File: src/rtl/culsans_err_slv.sv
// culsans_err_slv: error slave terminating crossbar transactions to unmapped addresses.
//   clk_i      - clock, rising edge
//   rst_ni     - asynchronous active-low reset
//   slv_req_i  - request channels from the crossbar master port
//   slv_resp_o - response channels to the crossbar (every B/R beat carries RespCode)

package axi_pkg;
    typedef logic [1:0] resp_t;
    localparam resp_t RESP_OKAY   = 2'b00;
    localparam resp_t RESP_EXOKAY = 2'b01;
    localparam resp_t RESP_SLVERR = 2'b10;
    localparam resp_t RESP_DECERR = 2'b11;
endpackage

package culsans_pkg;
    localparam int unsigned IdWidthSlave = 6;
    localparam int unsigned AddrWidth    = 64;
    localparam int unsigned DataWidth    = 64;
    localparam int unsigned UserWidth    = 1;
    typedef logic [IdWidthSlave-1:0]  id_slv_t;
    typedef logic [AddrWidth-1:0]     addr_t;
    typedef logic [DataWidth-1:0]     data_t;
    typedef logic [DataWidth/8-1:0]   strb_t;
    typedef logic [UserWidth-1:0]     user_t;
    typedef struct packed {
        id_slv_t     id;
        addr_t       addr;
        logic [7:0]  len;
        logic [2:0]  size;
        logic [1:0]  burst;
        logic        lock;
        logic [3:0]  cache;
        logic [2:0]  prot;
        logic [3:0]  qos;
        logic [3:0]  region;
        logic [5:0]  atop;
        user_t       user;
        logic [2:0]  snoop;
        logic [1:0]  bar;
        logic [1:0]  domain;
        logic        awunique;
    } aw_chan_t;
    typedef struct packed {
        data_t data;
        strb_t strb;
        logic  last;
        user_t user;
    } w_chan_t;
    typedef struct packed {
        id_slv_t     id;
        logic [1:0]  resp;
        user_t       user;
    } b_chan_t;
    typedef struct packed {
        id_slv_t     id;
        addr_t       addr;
        logic [7:0]  len;
        logic [2:0]  size;
        logic [1:0]  burst;
        logic        lock;
        logic [3:0]  cache;
        logic [2:0]  prot;
        logic [3:0]  qos;
        logic [3:0]  region;
        user_t       user;
        logic [3:0]  snoop;
        logic [1:0]  bar;
        logic [1:0]  domain;
    } ar_chan_t;
    typedef struct packed {
        id_slv_t     id;
        data_t       data;
        logic [3:0]  resp;
        logic        last;
        user_t       user;
    } r_chan_t;
    typedef struct packed {
        aw_chan_t aw;
        logic     aw_valid;
        w_chan_t  w;
        logic     w_valid;
        logic     b_ready;
        ar_chan_t ar;
        logic     ar_valid;
        logic     r_ready;
    } req_slv_t;
    typedef struct packed {
        logic     aw_ready;
        logic     ar_ready;
        logic     w_ready;
        logic     b_valid;
        b_chan_t  b;
        logic     r_valid;
        r_chan_t  r;
    } resp_slv_t;
endpackage

module culsans_err_slv #(
    parameter axi_pkg::resp_t     RespCode = axi_pkg::RESP_DECERR,
    parameter culsans_pkg::data_t ReadData = 64'hDEAD_BEEF_DEAD_BEEF
) (
    input  logic                   clk_i,
    input  logic                   rst_ni,
    input  culsans_pkg::req_slv_t  slv_req_i,
    output culsans_pkg::resp_slv_t slv_resp_o
);
    typedef enum logic [1:0] {W_IDLE, W_DATA, W_RESP} w_state_e;
    typedef enum logic {R_IDLE, R_DATA} r_state_e;
    w_state_e             w_state_q, w_state_d;
    r_state_e             r_state_q, r_state_d;
    culsans_pkg::id_slv_t b_id_q, b_id_d, r_id_q, r_id_d;
    logic [7:0]           cnt_q, cnt_d;
    // Address, data payload and ACE attributes are deliberately discarded.
    logic                 unused_req;
    assign unused_req = ^slv_req_i;
    // All ready/valid outputs derive from state only; request fields only steer next state.
    always_comb begin
        slv_resp_o = '0;
        w_state_d  = w_state_q;
        r_state_d  = r_state_q;
        b_id_d     = b_id_q;
        r_id_d     = r_id_q;
        cnt_d      = cnt_q;
        case (w_state_q)
            W_IDLE: begin
                slv_resp_o.aw_ready = 1'b1;
                if (slv_req_i.aw_valid) begin
                    b_id_d    = slv_req_i.aw.id;
                    w_state_d = W_DATA;
                end
            end
            W_DATA: begin
                slv_resp_o.w_ready = 1'b1;
                if (slv_req_i.w_valid && slv_req_i.w.last) w_state_d = W_RESP;
            end
            W_RESP: begin
                slv_resp_o.b_valid = 1'b1;
                slv_resp_o.b.id    = b_id_q;
                slv_resp_o.b.resp  = RespCode;
                if (slv_req_i.b_ready) w_state_d = W_IDLE;
            end
            default: w_state_d = W_IDLE;
        endcase
        case (r_state_q)
            R_IDLE: begin
                slv_resp_o.ar_ready = 1'b1;
                if (slv_req_i.ar_valid) begin
                    r_id_d    = slv_req_i.ar.id;
                    cnt_d     = slv_req_i.ar.len;
                    r_state_d = R_DATA;
                end
            end
            R_DATA: begin
                slv_resp_o.r_valid = 1'b1;
                slv_resp_o.r.id    = r_id_q;
                slv_resp_o.r.data  = ReadData;
                slv_resp_o.r.resp  = {2'b00, RespCode};
                slv_resp_o.r.last  = (cnt_q == 8'd0);
                // Counter stops at zero: the final beat exits instead of wrapping.
                if (slv_req_i.r_ready) begin
                    if (cnt_q == 8'd0) r_state_d = R_IDLE;
                    else cnt_d = cnt_q - 8'd1;
                end
            end
            default: r_state_d = R_IDLE;
        endcase
    end
    always_ff @(posedge clk_i or negedge rst_ni) begin
        if (!rst_ni) begin
            w_state_q <= W_IDLE;
            r_state_q <= R_IDLE;
            b_id_q    <= '0;
            r_id_q    <= '0;
            cnt_q     <= '0;
        end else begin
            w_state_q <= w_state_d;
            r_state_q <= r_state_d;
            b_id_q    <= b_id_d;
            r_id_q    <= r_id_d;
            cnt_q     <= cnt_d;
        end
    end
endmodule

File: config.mk
export PLATFORM = asap7
export DESIGN_NAME = culsans_err_slv
export DESIGN_NICKNAME = d
export VERILOG_FILES = /design/src/rtl/culsans_err_slv.sv
export SDC_FILE = /design/constraint.sdc
export NUM_CORES = 1
export LEC_CHECK = 0
export BUFFER_PORTS_ARGS = -buffer_cell BUFx4_ASAP7_75t_R
export CELL_PAD_IN_SITES_DETAIL_PLACEMENT = 0
export CELL_PAD_IN_SITES_GLOBAL_PLACEMENT = 1
export CORE_ASPECT_RATIO = 1.1
export CORE_MARGIN = 0.75
export CORE_UTILIZATION = 14
export CORNER = BC
export DETAILED_ROUTE_END_ITERATION = 12
export PLACE_DENSITY_LB_ADDON = 0.25
export SLEW_MARGIN = 20
export SYNTH_ARGS = -nofsm -noshare
export SYNTH_HDL_FRONTEND = slang
export SYNTH_SLANG_ARGS = --single-unit
File: constraint.sdc
# times in ps, capacitances in fF
create_clock -name clk_i -period 220 [get_ports clk_i]
set_input_delay 11 -clock clk_i [delete_from_list [all_inputs] [get_ports clk_i]]
set_output_delay 11 -clock clk_i [all_outputs]
set_load 5 [all_outputs]
==> metrics.md, run 1 <==
| Metric | Value |
|---|---|
| Clock Sink Count | `23` |
| Fin Setup TNS | `0 ps` |
| MaxCap Viol Count | `0` |
| Ys flop type | `DFFASRHQNx1` |
| # port buffers | `97` |
| Sw Share | `between 30% and 40%` |
| Commonest cells after routing, fill and taps aside | `BUFx4, BUFx2, NOR2x1, DFFASRHQNx1, TIEHIx1` |
| Mapped Area | `~24 um2` |
| Die Y | `about 15 um` |
| Reg power frac | `between 30% and 40%` |
| Leak | `~0.027 uW` |
| Grt total ovfl | `0` |
| GRT Total Usage | `about 3.8%` |
| Critical Path Fanout Max | `8` |
| Total routed wirelength | `about 650 um` |
| Gate power share | `between 40% and 50%` |
| CP Class | `register to register` |
| I/O Pins | `393` |
| CP Launch Point | `cnt_q[2]` |
| Via count | `around 2000` |
| Worst stage delay on the critical path | `54 ps` |
| WL/cell | `approximately 1.6 um` |
| DP HPWL | `between 400 and 500 um` |
| FFs w/ async S/R, synth | `100.0%` |
| CTS max path bufs | `2` |
| CP max-delay cell | `DFFASRHQNx1` |
| Area grow syn2layout | `55.21%` |
| Root buffer cell | `BUFx4` |
| Detailed Routing Iterations Pass 1 | `2` |
| Hold Crit Class | `primary input to register` |
| Setup crit start kind | `register` |
| Unrepaired setup endpoints after global routing | `false` |
| Final nets | `619` |
| Tcrit/Tclk final | `95.83%` |
| # rows | `50` |
| Drt first-iter violations | `41` |
| Share of layout cells above drive strength 1 | `54.29%` |
| Via density | `between 4 and 5` |
| DRC errors left | `0` |
| Cell variety after synth | `21` |
| TritonCTS clock tree | `built` |
| Routed Antenna Nets | `0` |
| Yosys warns | `1` |
| Worst-Margin Slew | `90.32 ps` |
| Die X | `around 14 um` |
| Slew Limit Fails | `0` |
| Min-delay src | `slv_req_i[32]` |
| Antenna diodes | `0` |
| Minimum clock period | `roughly 210 ps` |
| Cell Count, Final, Fillers Out | `415` |
| Clock-pin slew on the worst setup and hold paths | `between 15 and 20 ps` |
| Die area | `approximately 210 um2` |
| Post-synthesis sequential area ratio | `36.49%` |
| Fill cells | `766` |
| Clock skew | `around 1.7 ps` |
| CTS Buf Count | `3` |
| Core ar. | `167.7 um2` |
| Run status | `finished clean` |
| Peak supply drop | `around 0.0037 V` |
| Worst r2r src | `cnt_q[2]` |
| CP Data Required Time | `~250 ps` |
| Max_slew headroom | `a little under three quarters` |
| Crit. End Element | `register` |
| Synthesis-stage register bit count | `23` |
| Clock share of power | `14.0%` |
| Crit path arrival time | `around 240 ps` |
| H-tree depth | `1` |
| Power per cell area | `around 23000 nW/um2` |
| Syn Inst Count | `approximately 200` |
| Initial core utilization | `14.25%` |
| Internal power | `roughly 520 uW` |
| Final Setup Violations | `0` |
| # resized after CTS | `0` |
| Worst-path cell chain | `AND4x2, AOI211x1, NOR2x2, AO221x2` |
| Final hold vios | `0` |
| Largest net degree at the start of global routing | `52` |
| Most common cell after layout, fill and taps aside | `BUFx4` |
| Fmax | `about 4700 MHz` |
| P_sw | `roughly 320 uW` |
| Vias in the first global route | `about 2100` |
| Syn Area/Cell | `about 0.12 um2` |
| Placed insts | `approximately 370` |
| First-pass GRT wire length | `about 1000 um` |
| RD Place Congestion | `roughly 0.53` |
| Worst-Skew Late Latency | `around 41 ps` |
| Flop2flop setup slack | `9 ps` |
==> path summary, 6_finish.rpt <==
check | endpoint | depth (start not counted)
min reg2reg | cnt_q[3] | 1
min in group asynchronous | b_id_q[0] | 3
max reg2reg | cnt_q[7] | 4
max | cnt_q[7] | 4
max in group asynchronous | r_id_q[4] | 3
min | cnt_q[0] | 3
==> layout make-up <==
cell class              count  area (um2)  share of cell area, %
clock buffers               4      0.5395                  1.454
inverters                  12      0.5395                  1.454
multi-input cells          86       8.806                  23.74
flip-flops and latches     23       8.719                  23.51
well taps                 100       2.916                  7.862
tie cells                  43       1.881                  5.071
repair buffers            147       13.69                  36.91
==> kinds of logic after synthesis <==
logic type,share of synthesized area (%)
buffers and inverters,26.30
DFF,36.49
and+or+nand+nor,17.69
other,0.3661
AOI/OAI and AO/OA,19.16
==> metrics by stage <==
stage / total power (uW) / area (um2) / setup WS, ps / utilization (%) / hold slack, ps
6_report: 847.0 / 37.09 / 9.173 / 22.12 / 3.077
2_1_floorplan: 605.8 / 25.70 / 17.57 / - / -5.904
5_1_grt: 878.9 / 37.09 / 3.648 / 22.12 / 2.805
3_5_place_dp: 717.2 / 33.34 / 9.537 / 19.89 / 20.77
4_1_cts: 853.5 / 37.09 / 7.490 / 22.12 / 3.080
3_3_place_gp: 718.7 / 33.34 / 7.436 / 19.89 / 21.01
==> cell usage after synthesis, types with 2 or more instances <==
| library cell | number | share of area [%] |
|---|---|---|
| NAND2x1 | 4 | 1.5 |
| AND2x2 | 5 | 1.8 |
| AND4x1 | 2 | 0.85 |
| BUFx2 | 79 | 24 |
| OAI22x1 | 6 | 3.7 |
| OA21x2 | 3 | 1.3 |
| OA22x2 | 5 | 3.1 |
| DFFASRHQNx1 | 23 | 36 |
| INVx1 | 12 | 2.2 |
| AO21x1 | 17 | 6.2 |
| NOR2x1 | 24 | 8.8 |
| AND4x2 | 4 | 2.0 |
| AO32x1 | 2 | 0.98 |
| AND3x1 | 6 | 2.2 |
| AOI21x1 | 4 | 2.0 |
==> power by group through the flow <==
| stage | Sequential [uW] | Combinational (uW) | Clock [uW] |
|---|---|---|---|
| detailed placement | 325 | 392 | 0 |
| global placement | 326 | 393 | 0 |
| CTS | 321 | 412 | 121 |
| global route | 325 | 429 | 125 |
| floorplan | 329 | 277 | 0 |
| finish | 320 | 409 | 119 |
==> repair_timing <==
item	CTS	global route
setup endpoints to repair	0	0
hold buffers	44	0
setup buffers	0	0
hold endpoints to repair	45	0
==> worst max-delay path, delay by kind of cell, from the launching register on <==
family | cells | cell delay [ps]
simple gates | 2 | 68
compound gates | 2 | 76
flops | 1 | 54
==> routing by layer <==
layer / routed length, um / vias to the layer above / GRT usage [%]
M1: - / 772 / -
M2: 261 / 1014 / 7.724
M3: 253 / 161 / 6.671
M4: 107 / 31 / 3.174
M5: 27 / 0 / 1.244
M6: 0 / 0 / 0
M7: 0 / - / 0
==> flip-flops by register name (all words and copies together), names as in the netlist <==
| signal | count |
|---|---|
| w_state_q | 2 |
| cnt_q | 8 |
| r_id_q | 6 |
| b_id_q | 6 |
| r_state_q | 1 |
No activity file was read; power rests on OpenSTA's default activity.
==> inputs of run 2 (changes only) <==
- ABC_AREA: not set -> 1
- CORE_UTILIZATION: 14 -> 15
==> run 2 against run 1 <==
  * Sequential power increased by 5%
  * Synthesized area rose by 9.8%
  * Die area up 2.2%
  * Global-route usage fell by 0.13 points
  * Clock power hardly changed
  * Flip-flop and latch count unchanged
  * Non-clock buffer count down 8
  * Maximum frequency increased by 1.4%
  * Worst setup slack improved by 2.9 ps
  * Synthesized cell count increased by 14%
  * Critical path type is now register to primary output
  * Largest power group unchanged
==> metrics.md, run 2 <==
| Metric | Value |
|---|---|
| Largest Register | `cnt_q` |
| Ys flop type | `DFFASRHQNx1` |
| H-tree depth | `1` |
| Top flop regs | `cnt_q (8), b_id_q (6), r_id_q (6)` |
| CP Data Required Time | `approximately 210 ps` |
| GRT Total Usage | `under 10%` |
| Xor/xnor cell area share of the yosys netlist | `1.833%` |
| Setup crit start kind | `register` |
| Clock skew | `roughly 1.7 ps` |
| Largest net degree at the start of global routing | `just over 60` |
| # rows | `slightly above 50` |
| Antenna diodes | `0` |
| Adder-Cell Fraction of Synth Area | `0%` |
| Area grow syn2layout | `47.61%` |
| CTS max path bufs | `2` |
| Top cell type's share of synthesized area | `roughly a third` |
| Clock Sink Count | `23` |
| Top cells by area, synth | `DFFASRHQNx1, BUFx2, NOR2x1, AO21x1, NAND2x1` |
| Synthesis-stage register bit count | `23` |
| Place WS | `31.58 ps` |
| Via count | `approximately 2000` |
| Minimum clock period | `between 200 and 250 ps` |
| Drt first-iter violations | `40` |
| Footprint of the multi-input gates | `roughly 11 um2` |
| DRC errors left | `0` |
| Core ar. | `around 170 um2` |
| Peak supply drop | `roughly 0.0044 V` |
| Fill cells | `816` |
| Most common cell after layout, fill and taps aside | `BUFx4` |
| # port buffers | `97` |
| RD Place Congestion | `roughly 0.53` |
| Commonest cells after routing, fill and taps aside | `BUFx4, BUFx2, DFFASRHQNx1, TIEHIx1, NOR2x1` |
| Gate power share | `58.0%` |
| CP Class | `register to primary output` |
| Leak | `0.02706 uW` |
| Mapped Area | `roughly 26 um2` |
| I/O Pins | `around 400` |
| Share of layout cells above drive strength 1 | `between 40% and 50%` |
| Root buffer cell | `BUFx4` |
| Max_slew headroom | `73.30%` |
| Main combinational cell family by area after synthesis | `buffers and inverters` |
| Largest register FFs | `8` |
| Power per cell area | `between 20000 and 30000 nW/um2` |
| Die area | `between 200 and 250 um2` |
| Dominant cell type by area after synthesis | `DFFASRHQNx1` |
| Post-placement cell area | `35.50 um2` |
| Final hold vios | `0` |
| Final WS setup | `between 10 and 15 ps` |
| Unrepaired setup endpoints after global routing | `false` |
| Fin area | `a little under 40 um2` |
| Clock-pin slew on the worst setup and hold paths | `slightly above 20 ps` |
| Simple-gate share of the synthesized area | `about a quarter` |
| First-pass GRT wire length | `approximately 1000 um` |
| Critical Path Fanout Max | `5` |
| Synth top cells by count | `BUFx2, DFFASRHQNx1, NOR2x1, INVx1, AO21x1` |
| Reg power frac | `a little under a third` |
| Post-synthesis sequential area ratio | `between 30% and 40%` |
| TritonCTS clock tree | `built` |
| Tcrit/Tclk final | `a little over nine tenths` |
| Final Setup Violations | `0` |
| Final nets | `639` |
| WL/cell | `1.446 um` |
| Cell with the most instances after synthesis | `BUFx2` |
| FFs w/ async S/R, synth | `between 90% and 100%` |
| Syn Area/Cell | `0.1136 um2` |
| Routed Antenna Nets | `0` |
| Post-CTS Setup Bufs | `0` |
| Run status | `finished clean` |
| Worst-Skew Late Latency | `41 ps` |
| Via density | `about 4.7` |
| CTS Buf Count | `3` |
| Fmax | `roughly 4800 MHz` |
| Internal power | `roughly 630 uW` |
| Post-synthesis compound-gate area fraction | `14.61%` |
| Yosys warns | `1` |
| DRT M2 WL | `~270 um` |
| Hold Crit Class | `primary input to register` |
| Clock share of power | `a little over a tenth` |
| MaxCap Viol Count | `0` |
| Crit path arrival time | `between 150 and 200 ps` |
| Detailed Routing Iterations Pass 1 | `2` |
| P_sw | `roughly 450 uW` |
| Initial core utilization | `between 10% and 20%` |
| WL M4 | `~90 um` |
| Vias in the first global route | `between 2000 and 2500` |
| Cell variety after synth | `23` |
| Grt total ovfl | `0` |
| Syn Inst Count | `between 200 and 250` |
| Sequential cell area | `between 8 and 9 um2` |
| Slew Limit Fails | `0` |
| Die Y | `approximately 15 um` |
| DR WL M3 | `roughly 240 um` |
| Fin Setup TNS | `0 ps` |
| DP HPWL | `494.9 um` |
| Total routed wirelength | `between 600 and 700 um` |
| Crit. End Element | `primary output` |
| Worst-Margin Slew | `around 85 ps` |
| Die X | `roughly 14 um` |
| Sw Share | `41.88%` |
| # resized after CTS | `0` |
run 2: stage by stage:
stage	utilization (%)	hold slack [ps]	std cells	power, uW
final	22.36	0.9811	437	1078
after global routing	22.36	0.9182	437	1122
after CTS	22.36	0.3278	437	1088
after detailed placement	20.49	19.47	396	948.5
after global placement	20.49	19.43	396	949.5
after floorplan	-	-5.904	272	817.4
run 2: final timing paths:
path                                 from       endpoint  slack, ps  depth (start not counted)
min reg2reg                     b_id_q[0]      b_id_q[0]         54                          2
min                        slv_req_i[110]   w_state_q[1]          1                          4
max                              cnt_q[0]  slv_resp_o[1]         12                          5
max in group asynchronous          rst_ni       cnt_q[7]        195                          3
max reg2reg                      cnt_q[0]       cnt_q[0]         31                          7
min in group asynchronous          rst_ni      b_id_q[0]          4                          3
run 2: cells by family (layout without fill, tap and decap cells):
| kind of cell | Yosys count | after routing |
|---|---|---|
| buf+inv | 101 | 164 |
| flops | 23 | 23 |
| compound gates | 37 | 37 |
| xor+xnor | 3 | 3 |
| other cells | 2 | 43 |
| simple gates | 65 | 65 |
run 2: repair_timing:
item	4_1_cts	5_1_grt
endpoints found under the hold margin	44	0
setup endpoints to repair	0	0
hold buffers	37	0
run 2: area by class of cell:
type,count,share of cell area [%]
clock buffer,4,1.393
inverter,21,2.409
multi-input combinational,105,27.36
sequential,23,22.51
tap,102,7.678
tie,43,4.855
timing repair buffer,139,33.80
run 2: power by group through the flow:
stage / sequential (uW) / combinational, uW / clock, uW
after floorplan: 331 / 486 / 0
after global placement: 339 / 610 / 0
after detailed placement: 341 / 608 / 0
after CTS: 336 / 631 / 121
after global routing: 341 / 656 / 125
final: 335 / 625 / 118
run 2: routing by layer:
| metal | vias up | share of wire, % | track usage, % |
|---|---|---|---|
| M3 | 147 | 38 | 6.022 |
| M4 | 50 | 14 | 2.701 |
| M1 | 805 | - | - |
| M6 | 0 | 0 | 0 |
| M5 | 0 | 4.9 | 1.193 |
| M2 | 1042 | 43 | 8.260 |
| M7 | - | 0 | 0 |
run 2: critical path: stages (launching register included):
cell and delay, ps:
DFFASRHQNx1 62, NAND2x2 21, NOR2x2 19, NAND2x2 18, NOR2x1 9, BUFx4 23
==> inputs of run 3 (changes only) <==
- GPL_TIMING_DRIVEN: not set -> 0
- SLEW_MARGIN: 20 -> not set
==> run 3 against run 2 <==
  * Power is 0.62% lower
  * Register-to-register slack hardly changed
  * Sequential power hardly changed
  * Cell count is 17% higher
  * Clock power is 23% lower
  * Sequential share of layout area is 2.8 points lower
  * Maximum frequency is 1.0% lower
  * Count of clock-buffer cells in the layout stayed put
  * Largest power group unchanged
==> metrics.md, run 3 (same netlist as run 2, synthesis figures left out) <==
| Metric | Value |
|---|---|
| Die Y | `roughly 15 um` |
| Clock-pin slew on the worst setup and hold paths | `between 15 and 20 ps` |
| Worst-Skew Late Latency | `~40 ps` |
| Hold Crit Class | `primary input to register` |
| Critical Path Fanout Max | `60` |
| Worst stage delay on the critical path | `between 40 and 50 ps` |
| GRT Total Usage | `between 4 and 5%` |
| DRT M2 WL | `280 um` |
| Initial core utilization | `approximately 15%` |
| Worst-path cell chain | `BUFx3, INVx1, BUFx12, BUFx2, BUFx4` |
| Max_slew headroom | `about three quarters` |
| Fmax | `4761 MHz` |
| DP HPWL | `roughly 570 um` |
| Commonest cells after routing, fill and taps aside | `BUFx2, BUFx4, DFFASRHQNx1, TIEHIx1, NOR2x1` |
| Crit. End Element | `primary output` |
| Antenna diodes | `0` |
| Via count | `2369` |
| Most common cell after layout, fill and taps aside | `BUFx2` |
| Total routed wirelength | `slightly above 700 um` |
| Setup crit start kind | `register` |
| Routed Antenna Nets | `0` |
| TritonCTS clock tree | `built` |
| Final WS setup | `~10 ps` |
| Cell Count, Final, Fillers Out | `between 500 and 600` |
| Worst-Margin Slew | `about 84 ps` |
| CTS max path bufs | `2` |
| First-pass GRT wire length | `between 1000 and 1500 um` |
| Vias in the first global route | `about 2400` |
| # port buffers | `97` |
| Share of layout cells above drive strength 1 | `roughly three fifths` |
| Tcrit/Tclk final | `95.47%` |
| Leak | `about 0.034 uW` |
| Area grow syn2layout | `68.61%` |
| Crit path buf inv count | `5` |
| MaxCap Viol Count | `0` |
| WL/cell | `approximately 1.4 um` |
| DRC errors left | `0` |
| Largest register FFs | `8` |
| RD Place Congestion | `roughly 0.53` |
| WL M4 | `roughly 110 um` |
| Crit path max-delay family | `buffers and inverters` |
| CTS Buf Count | `3` |
| Drt first-iter violations | `33` |
| Clock Sink Count | `23` |
| Top flop regs | `cnt_q (8), b_id_q (6), r_id_q (6)` |
| Root buffer cell | `BUFx4` |
| Unrepaired setup endpoints after global routing | `true` |
| Largest Register | `cnt_q` |
| Final Setup Violations | `0` |
| Placed insts | `between 400 and 500` |
| I/O Pins | `about 400` |
| Final nets | `~720` |
| Core ar. | `~170 um2` |
| Clock skew | `between 1.5 and 2 ps` |
| # rows | `slightly above 50` |
| Fill cells | `around 830` |
| Final hold vios | `0` |
| Slew Limit Fails | `0` |
| Crit path arrival time | `between 150 and 200 ps` |
| Flop2flop setup slack | `30 ps` |
| Run status | `finished clean` |
| Die area | `around 220 um2` |
| H-tree depth | `1` |
| Via density | `between 4 and 5` |
| CP Class | `register to primary output` |
| Minimum clock period | `210.0 ps` |
| CP Data Required Time | `209 ps` |
| Largest net degree at the start of global routing | `61` |
| CP max-delay cell | `DFFASRHQNx1` |
| Peak supply drop | `~0.003 V` |
| Place WS | `-2.026 ps` |
| DR WL M3 | `between 200 and 300 um` |
| Power per cell area | `around 24000 nW/um2` |
| Grt total ovfl | `0` |
| Die X | `roughly 14 um` |
| Detailed Routing Iterations Pass 1 | `4` |
run 3: cell types whose count changed in the layout (fill, tap and decap cells not counted), sizes merged:
cell / change
BUF: +76
run 3: worst paths after layout:
check,from,to,cells after the start
worst max-delay path,r_state_q,slv_resp_o[31],5
min in group asynchronous,rst_ni,b_id_q[2],3
worst min-delay path,slv_req_i[113],w_state_q[0],4
worst max register to register,cnt_q[0],cnt_q[4],7
max in group asynchronous,rst_ni,r_id_q[0],3
worst min register to register,b_id_q[2],b_id_q[2],2
run 3: stage by stage:
| stage | TNS, ps | hold WS [ps] | util, % | area, um2 | total power [uW] |
|---|---|---|---|---|---|
| final | 0 | 0.8495 | 25.54 | 44.25 | 1071 |
| after global routing | -3.126 | 0.1316 | 25.54 | 44.25 | 1117 |
| after CTS | 0 | 0.01597 | 25.46 | 44.12 | 1080 |
| after detailed placement | -19.72 | 19.24 | 23.61 | 40.91 | 973.2 |
| after global placement | -5.040 | 19.24 | 23.61 | 40.91 | 972.7 |
| after floorplan | 0 | -5.904 | - | 28.04 | 817.4 |
run 3: power breakdown:
group	total (uW)	switching, uW	internal [uW]
Sequential	333	74.4	259
Clock	90.7	51.8	38.8
Combinational	647	329	318
run 3: area by class of cell:
| cell class | count | area, um2 | share of cell area [%] |
|---|---|---|---|
| multi-input cells | 105 | 10.60 | 23.95 |
| well taps | 102 | 2.974 | 6.722 |
| inverters | 21 | 0.9331 | 2.109 |
| repair buffers | 135 | 12.68 | 28.67 |
| flip-flops and latches | 23 | 8.719 | 19.70 |
| tie cells | 43 | 1.881 | 4.250 |
| clock buffers | 4 | 0.3791 | 0.8567 |
| plain buffers | 80 | 6.080 | 13.74 |
run 3: worst min-delay path: stages:
cell and delay [ps]:
BUFx4 14, AO21x1 12, BUFx2 12, NAND2x1 5
run 3: timing repair:
action	4_1_cts	5_1_grt
hold endpoints to repair	44	0
hold buffers	37	0
gates resized for setup	7	2
endpoints found under the setup margin	55	51
setup buffers	0	1
run 3: per-layer routing:
metal / global-route usage (%) / up-vias
M1: - / 957
M2: 8.443 / 1202
M3: 7.521 / 155
M4: 3.428 / 51
M5: 1.114 / 4
M6: 0 / 0
M7: 0 / -
